## src/rtl/prog_counter_ras.sv

```systemverilog
// ============================================================================
//  Module   : prog_counter_ras
//  Function : Fetch-stage program counter with relative jump, absolute load,
//             call/return through a circular return-address stack, and
//             vector-done redirect. Define PC_TRACE_EN to add last_pc/redirect.
//  Revision : 1.0  initial release
// ============================================================================
`default_nettype none
`timescale 1ns/1ps

module prog_counter_ras #(
    parameter int                  ADDR_MAX   = 16,
    parameter int                  OFFS_W     = 12,
    parameter int                  RAS_DEPTH  = 4,
    parameter logic [ADDR_MAX-1:0] VEC_ADDR   = 16'hFFF0,
    parameter logic [ADDR_MAX-1:0] RESET_ADDR = '0
) (
    input  logic                clock,
    input  logic                reset,
    input  logic                enable,
    input  logic                jump,
    input  logic                call,
    input  logic                ret,
    input  logic                load,
    input  logic                v_done,
    input  logic [OFFS_W-1:0]   offset,
    input  logic [ADDR_MAX-1:0] load_addr,
    output logic [ADDR_MAX-1:0] pc,
    output logic                ras_empty,
    output logic                ras_full,
    output logic                ras_err
`ifdef PC_TRACE_EN
    ,
    output logic [ADDR_MAX-1:0] last_pc,
    output logic                redirect
`endif
);

    localparam int                  c_cnt_w    = $clog2(RAS_DEPTH + 1);
    localparam int                  c_ptr_w    = (RAS_DEPTH > 1) ? $clog2(RAS_DEPTH) : 1;
    localparam logic [c_cnt_w-1:0]  c_cnt_full = c_cnt_w'(RAS_DEPTH);
    localparam logic [c_cnt_w-1:0]  c_cnt_one  = c_cnt_w'(1);
    localparam logic [c_ptr_w-1:0]  c_ptr_last = c_ptr_w'(RAS_DEPTH - 1);
    localparam logic [c_ptr_w-1:0]  c_ptr_one  = c_ptr_w'(1);
    localparam logic [ADDR_MAX-1:0] c_pc_one   = ADDR_MAX'(1);

    logic [ADDR_MAX-1:0] r_pc;
    logic [ADDR_MAX-1:0] r_stack [RAS_DEPTH];
    logic [c_ptr_w-1:0]  r_wptr;
    logic [c_cnt_w-1:0]  r_count;
    logic                r_err;

    logic [ADDR_MAX-1:0] w_offs_ext;
    logic [ADDR_MAX-1:0] w_pc_inc;
    logic [ADDR_MAX-1:0] w_pc_rel;
    logic [ADDR_MAX-1:0] w_pc_next;
    logic [ADDR_MAX-1:0] w_top;
    logic [c_ptr_w-1:0]  w_ptr_inc;
    logic [c_ptr_w-1:0]  w_ptr_dec;
    logic                w_empty;
    logic                w_full;
    logic                w_push;
    logic                w_pop;
    logic                w_err;
    logic                w_redirect;

    assign w_offs_ext = ADDR_MAX'($signed(offset));
    assign w_pc_inc   = r_pc + c_pc_one;
    assign w_pc_rel   = r_pc + w_offs_ext;
    assign w_empty    = (r_count == '0);
    assign w_full     = (r_count == c_cnt_full);

    // r_wptr is the next push slot; the top of stack sits one slot behind it.
    assign w_ptr_inc  = (r_wptr == c_ptr_last) ? '0 : r_wptr + c_ptr_one;
    assign w_ptr_dec  = (r_wptr == '0) ? c_ptr_last : r_wptr - c_ptr_one;
    assign w_top      = r_stack[w_ptr_dec];

    always_comb begin
        w_pc_next  = w_pc_inc;
        w_push     = 1'b0;
        w_pop      = 1'b0;
        w_err      = 1'b0;
        w_redirect = 1'b1;
        if (v_done) begin
            w_pc_next = VEC_ADDR;
        end else if (load) begin
            w_pc_next = load_addr;
        end else if (ret) begin
            if (w_empty) begin
                w_err = 1'b1;
            end else begin
                w_pop     = 1'b1;
                w_pc_next = w_top;
            end
        end else if (call) begin
            w_push    = 1'b1;
            w_err     = w_full;
            w_pc_next = w_pc_rel;
        end else if (jump) begin
            w_pc_next = w_pc_rel;
        end else begin
            w_redirect = 1'b0;
        end
    end

    always_ff @(posedge clock or posedge reset) begin
        if (reset) begin
            r_pc    <= RESET_ADDR;
            r_wptr  <= '0;
            r_count <= '0;
            r_err   <= 1'b0;
            for (int i = 0; i < RAS_DEPTH; i++) begin
                r_stack[i] <= '0;
            end
        end else if (enable) begin
            r_pc <= w_pc_next;
            if (w_push) begin
                // When full the push slot holds the oldest entry, so it is overwritten.
                r_stack[r_wptr] <= w_pc_inc;
                r_wptr          <= w_ptr_inc;
                if (!w_full) begin
                    r_count <= r_count + c_cnt_one;
                end
            end else if (w_pop) begin
                r_wptr  <= w_ptr_dec;
                r_count <= r_count - c_cnt_one;
            end
            if (w_err) begin
                r_err <= 1'b1;
            end
        end
    end

`ifdef PC_TRACE_EN
    logic [ADDR_MAX-1:0] r_last_pc;
    logic                r_redirect;

    always_ff @(posedge clock or posedge reset) begin
        if (reset) begin
            r_last_pc  <= '0;
            r_redirect <= 1'b0;
        end else begin
            r_redirect <= enable & w_redirect;
            if (enable) begin
                r_last_pc <= r_pc;
            end
        end
    end

    assign last_pc  = r_last_pc;
    assign redirect = r_redirect;
`endif

    assign pc        = r_pc;
    assign ras_empty = w_empty;
    assign ras_full  = w_full;
    assign ras_err   = r_err;

endmodule

`default_nettype wire

```

## config.mk

```make
export PLATFORM = asap7
export DESIGN_NAME = prog_counter_ras
export DESIGN_NICKNAME = d
export VERILOG_FILES = /design/src/rtl/prog_counter_ras.sv
export SDC_FILE = /design/constraint.sdc
export NUM_CORES = 1
export LEC_CHECK = 0
export BUFFER_PORTS_ARGS = -buffer_cell BUFx4_ASAP7_75t_R
export CAP_MARGIN = 10
export CELL_PAD_IN_SITES_DETAIL_PLACEMENT = 0
export CELL_PAD_IN_SITES_GLOBAL_PLACEMENT = 1
export CORE_ASPECT_RATIO = 0.75
export CORE_MARGIN = 0.75
export CORE_UTILIZATION = 44
export CORNER = BC
export DETAILED_ROUTE_END_ITERATION = 8
export PLACE_DENSITY_LB_ADDON = 0.1
export SLEW_MARGIN = 20
export SYNTH_ARGS = -nofsm -noshare
export SYNTH_HDL_FRONTEND = slang
export SYNTH_SLANG_ARGS = --single-unit
```

## constraint.sdc

```tcl
# times in ps, capacitances in fF
create_clock -name clock -period 275 [get_ports clock]
set_input_delay 41.25 -clock clock [delete_from_list [all_inputs] [get_ports clock]]
set_output_delay 41.25 -clock clock [all_outputs]
set_load 5 [all_outputs]
```

Yosys cells after proc, flatten, opt, wreduce, memory -nomap -nowiden

Cells that the tools add are included.

Output and inout port bits: 19
Flip-flop bits (word level): 86

Reduce and logical (&&, ||, !) cells: 8
Multiplexer cells: 32
Equal/unequal tests: 3
$add $sub $neg: 6
Bitwise gates (word level): 2
Magnitude comparators: 3

Operator list:

| kind                                                                  | number |
|---|---|
| 16-bit 2-to-1 mux                                                     | 9 |
| 64-bit bitwise mux                                                    | 1 |
| 16-bit binary-select mux with 2-bit select                            | 1 |
| 16-bit demux with 2-bit select                                        | 1 |
| 16-bit by 1-bit adder with 16-bit output (second input constant)      | 1 |
| 16-bit adder                                                          | 1 |
| 1-bit 2-to-1 mux                                                      | 13 |
| 3-bit 2-to-1 mux                                                      | 3 |
| 2-bit 2-to-1 mux                                                      | 4 |
| 3-bit >= comparator (second input constant)                           | 2 |
| 2-bit inverter with 3-bit output                                      | 2 |
| 2-bit AND reduction                                                   | 3 |
| 3-bit by 1-bit adder with 3-bit output (second input constant)        | 1 |
| 3-bit == test (second input constant)                                 | 1 |
| 3-bit logical NOT                                                     | 1 |
| 3-bit by 1-bit < comparator with 1-bit output (second input constant) | 1 |
| 3-bit AND reduction                                                   | 1 |
| 3-bit by 1-bit subtractor with 3-bit output (second input constant)   | 1 |
| 2-bit by 1-bit adder with 2-bit output (second input constant)        | 1 |
| 2-bit == test (second input constant)                                 | 1 |
| 2-bit logical NOT                                                     | 1 |
| 2-bit != test (second input constant)                                 | 1 |
| 2-bit nonzero test                                                    | 1 |
| 2-bit by 1-bit subtractor with 2-bit output (second input constant)   | 1 |
| 1-bit logical AND                                                     | 1 |

Logic depth before layout (Yosys ltp)

Gate-level depths: netlist of the first run.

Word-level depth: 10
Depth in mapped cells: 13
Mapped depth without buffers: 12

Worst setup path after synthesis of the first run

No wires, ideal clock.

Path type: register -> register
From: register r_pc[2], in the netlist pc[2]
To: register r_pc[15], in the netlist pc[15]
Data arrival time: 307.4 ps
Setup slack: -38.3 ps
Path buffers: 0
Required time: 269.1 ps
Cell stages (with the launch flop): 11
Path through: DFFASRHQNx1 OR4x1 OR2x2 OR3x2 OR3x2 OR3x2 OR3x1 XNOR2x1 AO221x1 AO21x1 OA211x2

Longest elaborated chain between the ends: 6

RTL lines:

| element                                                                  | RTL line | RTL |
|---|---|---|
| start: declaration                                                       | 47       | `logic [ADDR_MAX-1:0] r_pc;` |
| start signal: assignment                                                 | 116      | `r_pc <= w_pc_next;` |
| 16-bit by 1-bit adder with 16-bit output or 16-bit adder (tied branches) | 68, 69   |  |
| 16-bit 2-to-1 mux                                                        | 99       | `end else if (jump) begin` |
| 16-bit 2-to-1 mux                                                        | 95       | `end else if (call) begin` |
| 16-bit 2-to-1 mux *                                                      | 88       | `end else if (ret) begin` |
| 16-bit 2-to-1 mux *                                                      | 86       | `end else if (load) begin` |
| 16-bit 2-to-1 mux *                                                      | 84       | `if (v_done) begin` |

Every way passes the cells marked *; elsewhere a longest branch is shown, timed or not.
A chain may end at the register's enable or synchronous reset.

Worst setup path after layout of the first run

From: register r_pc[0], in the netlist pc[0]
To: register r_pc[6], in the netlist pc[6]

Same word-level chain as after synthesis.

==> out/metrics.yaml, run 1 <==
status:
  outcome: "complete, but fails checks"
  violations: "setup timing"
sta:
  finClkSkew_ps: 3.491
  setup_ws_ps: -15.15
  worst_slew_pin_slew_ps: 112.2
  slew_viol_final: 0
  min_period_over_period_pct: 105.5
  final_hold_viol_count: 0
  slew_headroom_pct: 64.94
  layout_min_cycle_time_ps: 290.2
  rsz0062_at_grt: "yes"
  fmax_ghz: 3.446
  fin_tns_setup_ps: -82.66
  finalSetupViolCount: 8
synthesis:
  ys_seq_area_share_pct: 38.60
  netlist_instances: 628
  async_reset_ff_share_pct: 100.0
  synth_comb_area_leader: "compound AO/OA/AOI/OAI gates"
  synth_fa_ha_area_share_pct: 1.640
  ys_seq_elements: 86
  synth_cell_types: 33
  synthSimpleGateAreaFrac_pct: 18.94
  synthFlopType: "DFFASRHQNx1"
  yosysWarnings: 1
  synth_compound_area_share_pct: 25.74
  synthXorXnorAreaFrac_pct: 8.200
  avgSynthCellArea_um2: 0.1345
  synth_area_um2: 84.46
clocking:
  cts_buffers: 9
  clock_latency_ps: 50
  cts_root_buf: "BUFx4"
  hold_buffers: 0
  tritoncts: "done"
  cts_buffer_depth: 2
  htree_levels: 3
  cts.sinks: 86
  cts.clk_slew.worst_paths_ps: 22
floorplanning:
  die_area_um2: 236.2
  fp.dieH_um: 13.50
  die_width_um: 17.50
  design.core.area_um2: 189.9
  num_io_pins: 55
  fp-row-count: 44
  start_util_pct: 44.48
drt:
  drt_pass1_iterations: 6
  wl_m2_um: 780
  first_iter_violations: 156
  wl_m3_um: 979
  vias: 6443
  wl_um: 1945
  detail-route-antenna-nets: 0
  viasPerCell: 7.215
  routed-wl-m4_um: 151
  wire_per_inst_um: 2.178
  drc: 0
global_route:
  grt_max_degree: 37
  grt_use_total_pct: 10.30
  overflow: 0
  grt_pass1_vias: 5965
  grt_pass1_wl_um: 3054
place:
  placedInstanceArea_um2: 98.14
  place_inst: 868
  gp_congestion: 0.5492
  hpwl_um: 1447
  io_buffers: 54
setup_path:
  required_ps: 310
  reg2reg_from: "pc[0]"
  crit_path_start_kind: "flop"
  ff2ff_path_depth: 13
  r2r-end: "pc[6]"
  cp_max_fo: 3
  worst_ep_arrival_time_ps: 326
  crit_start: "pc[0]"
  critPathCaptureType: "flop"
  crit_type: "reg -> reg"
  r2r_slack_ps: -15
  worstSetupEndpoint: "pc[6]"
final_layout:
  syn_to_final_growth_pct: 19.66
  fin_nets: 837
  num_antenna_cells: 0
  final_util_pct: 53.22
  drive_above_1_share_pct: 38.14
  fillers: 1025
  finalInstanceArea_um2: 101.1
  finalNonFillerCells: 893
pwr:
  p_per_area_nw_per_um2: 24480
  total_power_mw: 2.474
  p_leak_nw: 58.96
  ir_worst_vdd_v: 0.007857
run:
  cap_violations: 0
hold_path:
  hold_path.class: "in -> async"
per-layer routing:
metal  vias to the layer above  global-route usage (%)  part of all wire (%)
M1                        2377                       -                     -
M2                        3676                   24.51                    40
M3                         344                   21.45                    50
M4                          46                   2.426                   7.8
M5                           0                   1.529                   1.7
M6                           0                       0                     0
M7                           -                       0                     0
metrics by stage:
| stage | hold WS, ps | setup WS [ps] |
|---|---|---|
| floorplan | 45.75 | -37.12 |
| global placement | 46.67 | -13.18 |
| detailed placement | 46.37 | -14.80 |
| CTS | 17.06 | -13.12 |
| global route | 17.92 | -21.04 |
| finish | 15.96 | -15.15 |
critical path: stages, from the launching register on:
cell         delay [ps]
DFFASRHQNx1          46
BUFx3                18
INVx2                 7
AND2x4               14
FAx1                 17
MAJx2                25
MAJx2                21
MAJx2                21
OAI21x1              15
BUFx3                16
XNOR2x2              24
OA211x2              21
AO21x1               18
AOI22x1              11
registers in the layout (all words and copies together) (netlist names):
register / cells
r_count: 3
ras_err: 1
pc: 16
r_stack: 64
r_wptr: 2
worst min path at each step:
stage	start	to	slack, ps	cells after the start
6_report	reset	r_stack[31]	16	2
5_1_grt	load_addr[3]	pc[3]	18	3
4_1_cts	reset	r_stack[58]	17	2
3_5_place_dp	ras_err	ras_err	46	2
3_3_place_gp	ras_err	ras_err	47	2
2_1_floorplan	r_stack[33]	r_stack[33]	46	2
final cells by class:
cell class | count | area (um2) | area share, %
tie cells | 86 | 3.762 | 3.722
clock buffers | 10 | 1.152 | 1.140
repair buffers | 114 | 11.05 | 10.93
inverters | 67 | 2.960 | 2.928
flip-flops and latches | 86 | 32.60 | 32.26
well taps | 88 | 2.566 | 2.539
multi-input cells | 436 | 46.16 | 45.67
clock inverters | 6 | 0.8165 | 0.8078
cell usage after synthesis, drive strengths merged (16+ instances only):
| cell type | instances | area (um2) |
|---|---|---|
| OAI21 | 17 | 1.983 |
| DFFASRHQN | 86 | 32.60 |
| AO21 | 81 | 7.086 |
| AO221 | 16 | 2.333 |
| NAND2 | 49 | 4.287 |
| OA211 | 34 | 3.966 |
| NOR2 | 49 | 4.287 |
| AND2 | 27 | 2.362 |
| XNOR2 | 35 | 5.642 |
| OR3 | 19 | 1.706 |
| OA21 | 40 | 4.082 |
| BUF | 38 | 2.843 |
| INV | 67 | 2.931 |
power breakdown:
part	internal [mW]	switching, mW	leakage (nW)
combinational	0.715	0.563	47.0
clock	0.121	0.188	1.40
sequential	0.728	0.158	10.6
cells in the final DEF, fill, tap and decap left out, drive strengths merged:
cell type,synthesis,final
AND2,27,27
OA31,1,1
OR3,19,19
AO21,81,81
XOR2,8,8
AOI22,1,1
NAND2,49,49
XNOR2,35,35
AND3,13,13
AO211,1,1
AO221,16,16
OA21,40,40
OA22,5,5
OR2,13,13
AO22,2,2
MAJ,9,9
AOI211,1,1
AOI21,3,3
BUF,38,124
DFFASRHQN,86,86
OA222,1,1
FA,1,1
NOR3,1,1
INV,67,72
OA211,34,34
CKINVDC,0,1
OAI21,17,17
AND4,2,2
TIEHI,1,86
OR4,7,7
NOR2,49,49
logic make-up after synthesis:
family                     after synthesis
other                                    1
adders and majority gates               10
xor gates and xnor gates                43
buffers and inverters                  105
and+or+nand+nor                        180
AOI/OAI and AO/OA                      203
DFF                                     86
timing repair:
item	4_1_cts	5_1_grt
resized for setup	2	2
gates cloned	0	0
setup buffers	4	5
pin swaps	11	10
setup endpoints to repair	8	9
endpoints found under the hold margin	0	0
No activity file was read; power rests on OpenSTA's default activity.
==> inputs of run 2 (changes only) <==
- GPL_TIMING_DRIVEN: default -> 0
==> run 2 against run 1 <==
Compared with the run above:
- the run still ends with setup timing unresolved
- sequential cell count stayed put
- cell count is 0.45% higher
- via count is 1.0% higher
- clock-buffer cell count is 3 higher
- sequential share of layout area hardly changed
- fmax is 3.2% lower
- routed wire length is 4.6% higher
- register-to-register slack worse by 9.6 ps
- global-route usage is 0.46 points higher
- worst hold slack worse by 5.2 ps
- die area stayed put
- critical path depth is 3 lower
==> out/metrics.yaml, run 2 (synthesis gave the netlist of run 1 again) <==
final_layout:
  final_cell_mix: "86 x DFFASRHQNx1, 86 x TIEHIx1, 81 x AO21x1"  # unchanged
  drive_above_1_share_pct: 38.69  # was 38.14%
  finalInstanceArea_um2: 101.2  # was 101.1 um2
  final_util_pct: 53.29  # was 53.22%
  finalNonFillerCells: 897  # was 893
  multi_input_area_um2: 46.23  # was 46.16 um2
  fillers: 1020  # was 1025
  syn_to_final_growth_pct: 19.80  # was 19.66%
  largest_register_ffs: 64  # unchanged
  register_area_um2: 32.60  # unchanged
  num_antenna_cells: 0  # unchanged
  largest-register: "r_stack"  # unchanged
  fin_nets: 842  # was 837
setup_path:
  cp_max_fo: 5  # was 3
  critPathSlowestCell: "DFFASRHQNx1"  # unchanged
  critPathCaptureType: "flop"  # unchanged
  cpLargestDelayFamily: "simple AND/OR/NAND/NOR gates"  # was adder cells
  crit_path_start_kind: "flop"  # unchanged
  required_ps: 319  # was 310 ps
  crit_top_cell: "OR3x2"  # was MAJx2
  crit_type: "reg -> reg"  # unchanged
  crit_chain: "OR4x1 > OR2x2 > OR3x2 > OR3x2 > OR3x2 > OR3x1 > XNOR2x1 > AO221x1 > AO21x1 > OA211x2"  # was BUFx3 > INVx2 > AND2x4 > FAx1 > MAJx2 > MAJx2 > MAJx2 > OAI21x1 > BUFx3 > XNOR2x2 > OA211x2 > AO21x1 > AOI22x1
  worst_ep_arrival_time_ps: 344  # was 326 ps
  crit_buf_inv: 0  # was 3
  critPathMaxStageDelay_ps: 50  # was 46 ps
drt:
  wire_per_inst_um: 2.269  # was 2.178 um
  drc: 0  # unchanged
  vias: 6509  # was 6443
  drt_pass1_iterations: 4  # was 6
  wl_um: 2035  # was 1945 um
  first_iter_violations: 158  # was 156
  viasPerCell: 7.256  # was 7.215
  detail-route-antenna-nets: 0  # unchanged
pwr:
  ir_worst_vdd_v: 0.007416  # was 0.007857 V
  p_per_area_nw_per_um2: 24660  # was 24480 nW/um2
  total_power_mw: 2.496  # was 2.474 mW
  p_leak_nw: 58.75  # was 58.96 nW
sta:
  layout_min_cycle_time_ps: 299.8  # was 290.2 ps
  slew_headroom_pct: 76.30  # was 64.94%
  worst_slew_pin_slew_ps: 75.84  # was 112.2 ps
  finalSetupViolCount: 9  # was 8
  min_period_over_period_pct: 109.0  # was 105.5%
  fin_tns_setup_ps: -130.2  # was -82.66 ps
  rsz0062_at_grt: "yes"  # unchanged
  finClkSkew_ps: 3.832  # was 3.491 ps
  hold_ws_ps: 10.75  # was 15.96 ps
  setup_ws_ps: -24.77  # was -15.15 ps
  final_hold_viol_count: 0  # unchanged
  slew_viol_final: 0  # unchanged
  fmax_ghz: 3.336  # was 3.446 GHz
place:
  hpwl_um: 1520  # was 1447 um
  post-place-ws_ps: -54.57  # was -14.80 ps
  gp_congestion: 0.5524  # was 0.5492
  place_inst: 856  # was 868
  io_buffers: 53  # was 54
  placedInstanceArea_um2: 96.84  # was 98.14 um2
clocking:
  cts.clk_slew.worst_paths_ps: 20  # was 22 ps
  cts_root_buf: "BUFx4"  # unchanged
  cts_buffer_depth: 2  # unchanged
  htree_levels: 3  # unchanged
  clock_latency_ps: 50  # about the same
  tritoncts: "done"  # unchanged
  cts.sinks: 86  # unchanged
  cts_buffers: 9  # unchanged
floorplanning:
  fp.dieH_um: 13.50  # unchanged
  num_io_pins: 55  # unchanged
  design.core.area_um2: 189.9  # unchanged
  die_width_um: 17.50  # unchanged
  start_util_pct: 44.48  # unchanged
  die_area_um2: 236.2  # unchanged
  fp-row-count: 44  # unchanged
hold_path:
  hold_path.class: "in -> async"  # unchanged
global_route:
  grt_pass1_vias: 6093  # was 5965
  overflow: 0  # unchanged
  grt_max_degree: 39  # was 37
  grt_pass1_wl_um: 3151  # was 3054 um
  grt_use_total_pct: 10.76  # was 10.30%
run:
  cap_violations: 0  # unchanged
status:
  violations: "setup timing"  # unchanged
  outcome: "complete, but fails checks"  # unchanged
run 2: timing repair:
action / CTS / global route
pin swaps: 20 / 12
hold buffers: 1 / 0
resized for setup: 9 / 1
setup endpoints to repair: 25 / 33
endpoints found under the hold margin: 7 / 0
setup buffers: 21 / 5
run 2: path summary, 6_finish.rpt:
kind                       slack [ps]          end  cells after the start         start
hold reg to reg                    47      ras_err                      2       ras_err
min in group clock                 20        pc[2]                      3  load_addr[2]
setup / recovery                  -25       pc[15]                     10         pc[1]
setup reg to reg                  -25       pc[15]                     10         pc[1]
max in group asynchronous         184        pc[2]                      5         reset
hold / removal                     11  r_stack[12]                      3         reset
run 2: cell type report:
cell class	count	area share [%]
Buffer	37	2.680
Clock buffer	13	1.657
Clock inverter	2	0.1585
Inverter	67	2.983
Multi-Input combinational cell	436	45.69
Sequential cell	86	32.22
Tap cell	88	2.536
Tie cell	86	3.718
Timing Repair Buffer	82	8.357
run 2: worst reg2reg max path: stages (launching register included):
cell	delay [ps]
DFFASRHQNx1	50
OR4x1	32
OR2x2	20
OR3x2	26
OR3x2	25
OR3x2	29
OR3x1	30
XNOR2x1	19
AO221x1	22
AO21x1	15
OA211x2	25
run 2: power breakdown:
| group | total (mW) | internal, mW | switching, mW |
|---|---|---|---|
| Sequential | 0.872 | 0.729 | 0.143 |
| Combinational | 1.30 | 0.713 | 0.592 |
| Clock | 0.320 | 0.156 | 0.164 |
| Total | 2.50 | 1.60 | 0.899 |
run 2: metal layers:
layer  wire [um]  track usage [%]  share of wire [%]  vias up
M1             -                -                  -     2387
M2           849            26.79                 42     3661
M3           985            21.58                 48      418
M4           167            2.292                8.2       43
M5            32            1.617                1.6        0
M6             0                0                  0        0
M7             0                0                  0        -
==> inputs of run 3 (changes only) <==
- CAP_MARGIN: 10 -> default
- CTS_BUF_LIST: default -> BUFx16f_ASAP7_75t_R
==> run 3 against run 2 <==
Compared with the run above:
- fmax grew 0.54%
- routed wire length decreased by 0.44%
- the run still ends with setup timing unresolved
- cell count shrank 0.22%
- sequential power up 0.7%
- critical path type unchanged
- via count hardly changed
- clock power up 58%
- largest power group unchanged
- critical path depth unchanged
- register-to-register slack gained 2 ps
==> out/metrics.yaml, run 3 (synthesis gave the netlist of run 1 again) <==
status:
  outcome: "complete, but fails checks"  # unchanged
  violations: "setup timing"  # unchanged
clocking:
  cts.clk_slew.worst_paths_ps: 10  # was 20 ps
  hold_buffers: 0  # was 1
  cts_root_buf: "BUFx16f"  # was BUFx4
  cts_buffer_depth: 2  # unchanged
  clock_latency_ps: 39  # was 50 ps
  cts.sinks: 86  # unchanged
  htree_levels: 3  # unchanged
  tritoncts: "done"  # unchanged
  cts_buffers: 9  # unchanged
floorplanning:
  design.core.area_um2: 189.9  # unchanged
  fp-row-count: 44  # unchanged
  die_area_um2: 236.2  # unchanged
  die_width_um: 17.50  # unchanged
  start_util_pct: 44.48  # unchanged
  num_io_pins: 55  # unchanged
  fp.dieH_um: 13.50  # unchanged
sta:
  slew_viol_final: 0  # unchanged
  fmax_ghz: 3.354  # was 3.336 GHz
  layout_min_cycle_time_ps: 298.1  # was 299.8 ps
  final_hold_viol_count: 0  # unchanged
  finClkSkew_ps: 4.048  # was 3.832 ps
  rsz0062_at_grt: "yes"  # unchanged
  worst_slew_pin_slew_ps: 90.75  # was 75.84 ps
  setup_ws_ps: -23.15  # was -24.77 ps
  hold_ws_ps: 13.77  # was 10.75 ps
  finalSetupViolCount: 9  # unchanged
  min_period_over_period_pct: 108.4  # was 109.0%
  slew_headroom_pct: 71.64  # was 76.30%
global_route:
  grt_pass1_vias: 6085  # was 6093
  grt_max_degree: 39  # unchanged
  grtUsagem2_pct: 26.86  # was 26.79%
  use_m4_pct: 2.191  # was 2.292%
  overflow: 0  # unchanged
  grt_use_total_pct: 10.71  # was 10.76%
  top_usage_layer: "M2"  # unchanged
  grt_pass1_wl_um: 3141  # was 3151 um
  use_m3_pct: 21.36  # was 21.58%
final_layout:
  drive_above_1_share_pct: 38.54  # was 38.69%
  syn_to_final_growth_pct: 21.32  # was 19.80%
  final_util_pct: 53.96  # was 53.29%
  num_antenna_cells: 0  # unchanged
  largest_register_ffs: 64  # unchanged
  final_cell_mix: "86 x DFFASRHQNx1, 86 x TIEHIx1, 81 x AO21x1"  # unchanged
  largest-register: "r_stack"  # unchanged
  fin_nets: 840  # was 842
setup_path:
  cp_max_fo: 5  # unchanged
  critPathCaptureType: "flop"  # unchanged
  crit_top_cell: "OR3x2"  # unchanged
  critPathMaxStageDelay_ps: 47  # was 50 ps
  critPathSlowestCell: "DFFASRHQNx1"  # unchanged
  crit_start: "pc[1]"  # unchanged
  required_ps: 306  # was 319 ps
  crit_buf_inv: 0  # unchanged
  cpLargestDelayFamily: "simple AND/OR/NAND/NOR gates"  # unchanged
  reg2reg_from: "pc[1]"  # unchanged
  worst_ep_arrival_time_ps: 330  # was 344 ps
  crit_type: "reg -> reg"  # unchanged
  crit_path_start_kind: "flop"  # unchanged
  crit_chain: "OR4x1 > OR2x2 > OR3x2 > OR3x2 > OR3x2 > OR3x1 > XNOR2x1 > AO221x1 > AO21x1 > OA211x2"  # unchanged
hold_path:
  hold_path.class: "in -> async"  # unchanged
drt:
  drc: 0  # unchanged
  detail-route-antenna-nets: 0  # unchanged
  routed-wl-m4_um: 156  # was 167 um
  wl_m2_um: 856  # was 849 um
  drt_pass1_iterations: 4  # unchanged
  wl_um: 2026  # was 2035 um
  wl_m3_um: 982  # was 985 um
  viasPerCell: 7.268  # was 7.256
  wire_per_inst_um: 2.264  # was 2.269 um
  vias: 6505  # was 6509
  first_iter_violations: 147  # was 158
place:
  gp_congestion: 0.5524  # unchanged
  hpwl_um: 1520  # unchanged
  io_buffers: 53  # unchanged
pwr:
  p_per_area_nw_per_um2: 26230  # was 24660 nW/um2
  p_leak_nw: 60.28  # was 58.75 nW
  ir_worst_vdd_v: 0.008676  # was 0.007416 V
run:
  cap_violations: 0  # unchanged
[run 3: changes by cell type in the layout (fill, tap and decap cells not counted)]
cell | before | now
BUFx2 | 37 | 36
BUFx4 | 62 | 53
BUFx16f | 2 | 11
BUFx3 | 26 | 25
BUFx8 | 3 | 0
INVx2 | 1 | 5
BUFx12 | 1 | 0
[run 3: stage by stage]
step           total power, mW  setup TNS (ps)  instances  setup slack, ps  cell area [um2]
2_1_floorplan            1.965          -188.4        713           -37.12            88.19
3_3_place_gp             2.147          -380.3        854           -53.43            96.17
3_5_place_dp             2.154          -415.4        856           -54.57            96.84
4_1_cts                  2.687          -148.5        891           -27.19            102.1
5_1_grt                  2.770          -174.7        895           -28.34            102.5
6_report                 2.688          -122.4        895           -23.15            102.5
[run 3: path summary, 6_finish.rpt]
check,to,slack [ps],cells past startpoint
worst min register to register,ras_err,47,2
worst min-delay path,r_stack[28],14,2
min in group clock,pc[2],33,3
worst max-delay path,pc[15],-23,10
worst max register to register,pc[15],-23,10
max in group asynchronous,r_stack[25],183,4
[run 3: repair_timing]
action                                  in CTS  in global routing
setup buffers                               20                  5
pin swaps                                   18                 12
hold endpoints to repair                     0                  0
endpoints found under the setup margin      24                 30
gates resized for setup                      8                  2
gates cloned                                 0                  0
[run 3: cell type report]
cell class              count  area, um2
inverters                  67      3.018
clock inverters             6     0.3937
well taps                  88      2.566
clock buffers               9      2.887
tie cells                  86      3.762
flip-flops and latches     86      32.60
plain buffers              37      2.712
repair buffers             80      8.296
multi-input cells         436      46.23
fillers                  1003      87.42
[run 3: worst register-to-register path, delay by kind of cell, from the launching register on]
kind	cells	stage delay (ps)
DFF	1	47
xor gates and xnor gates	1	19
and+or+nand+nor	6	162
AOI/OAI and AO/OA	3	62
[run 3: report_power, final]
group | leakage (nW) | internal [mW] | switching [mW]
Sequential | 10.6 | 0.736 | 0.143
Combinational | 46.5 | 0.711 | 0.591
Clock | 3.18 | 0.305 | 0.202
[run 3: layer usage]
metal	vias to the layer above	part of all wire, %
M7	-	0
M1	2383	-
M2	3659	42
M6	0	0
M4	47	7.7
M5	2	1.5
M3	414	48
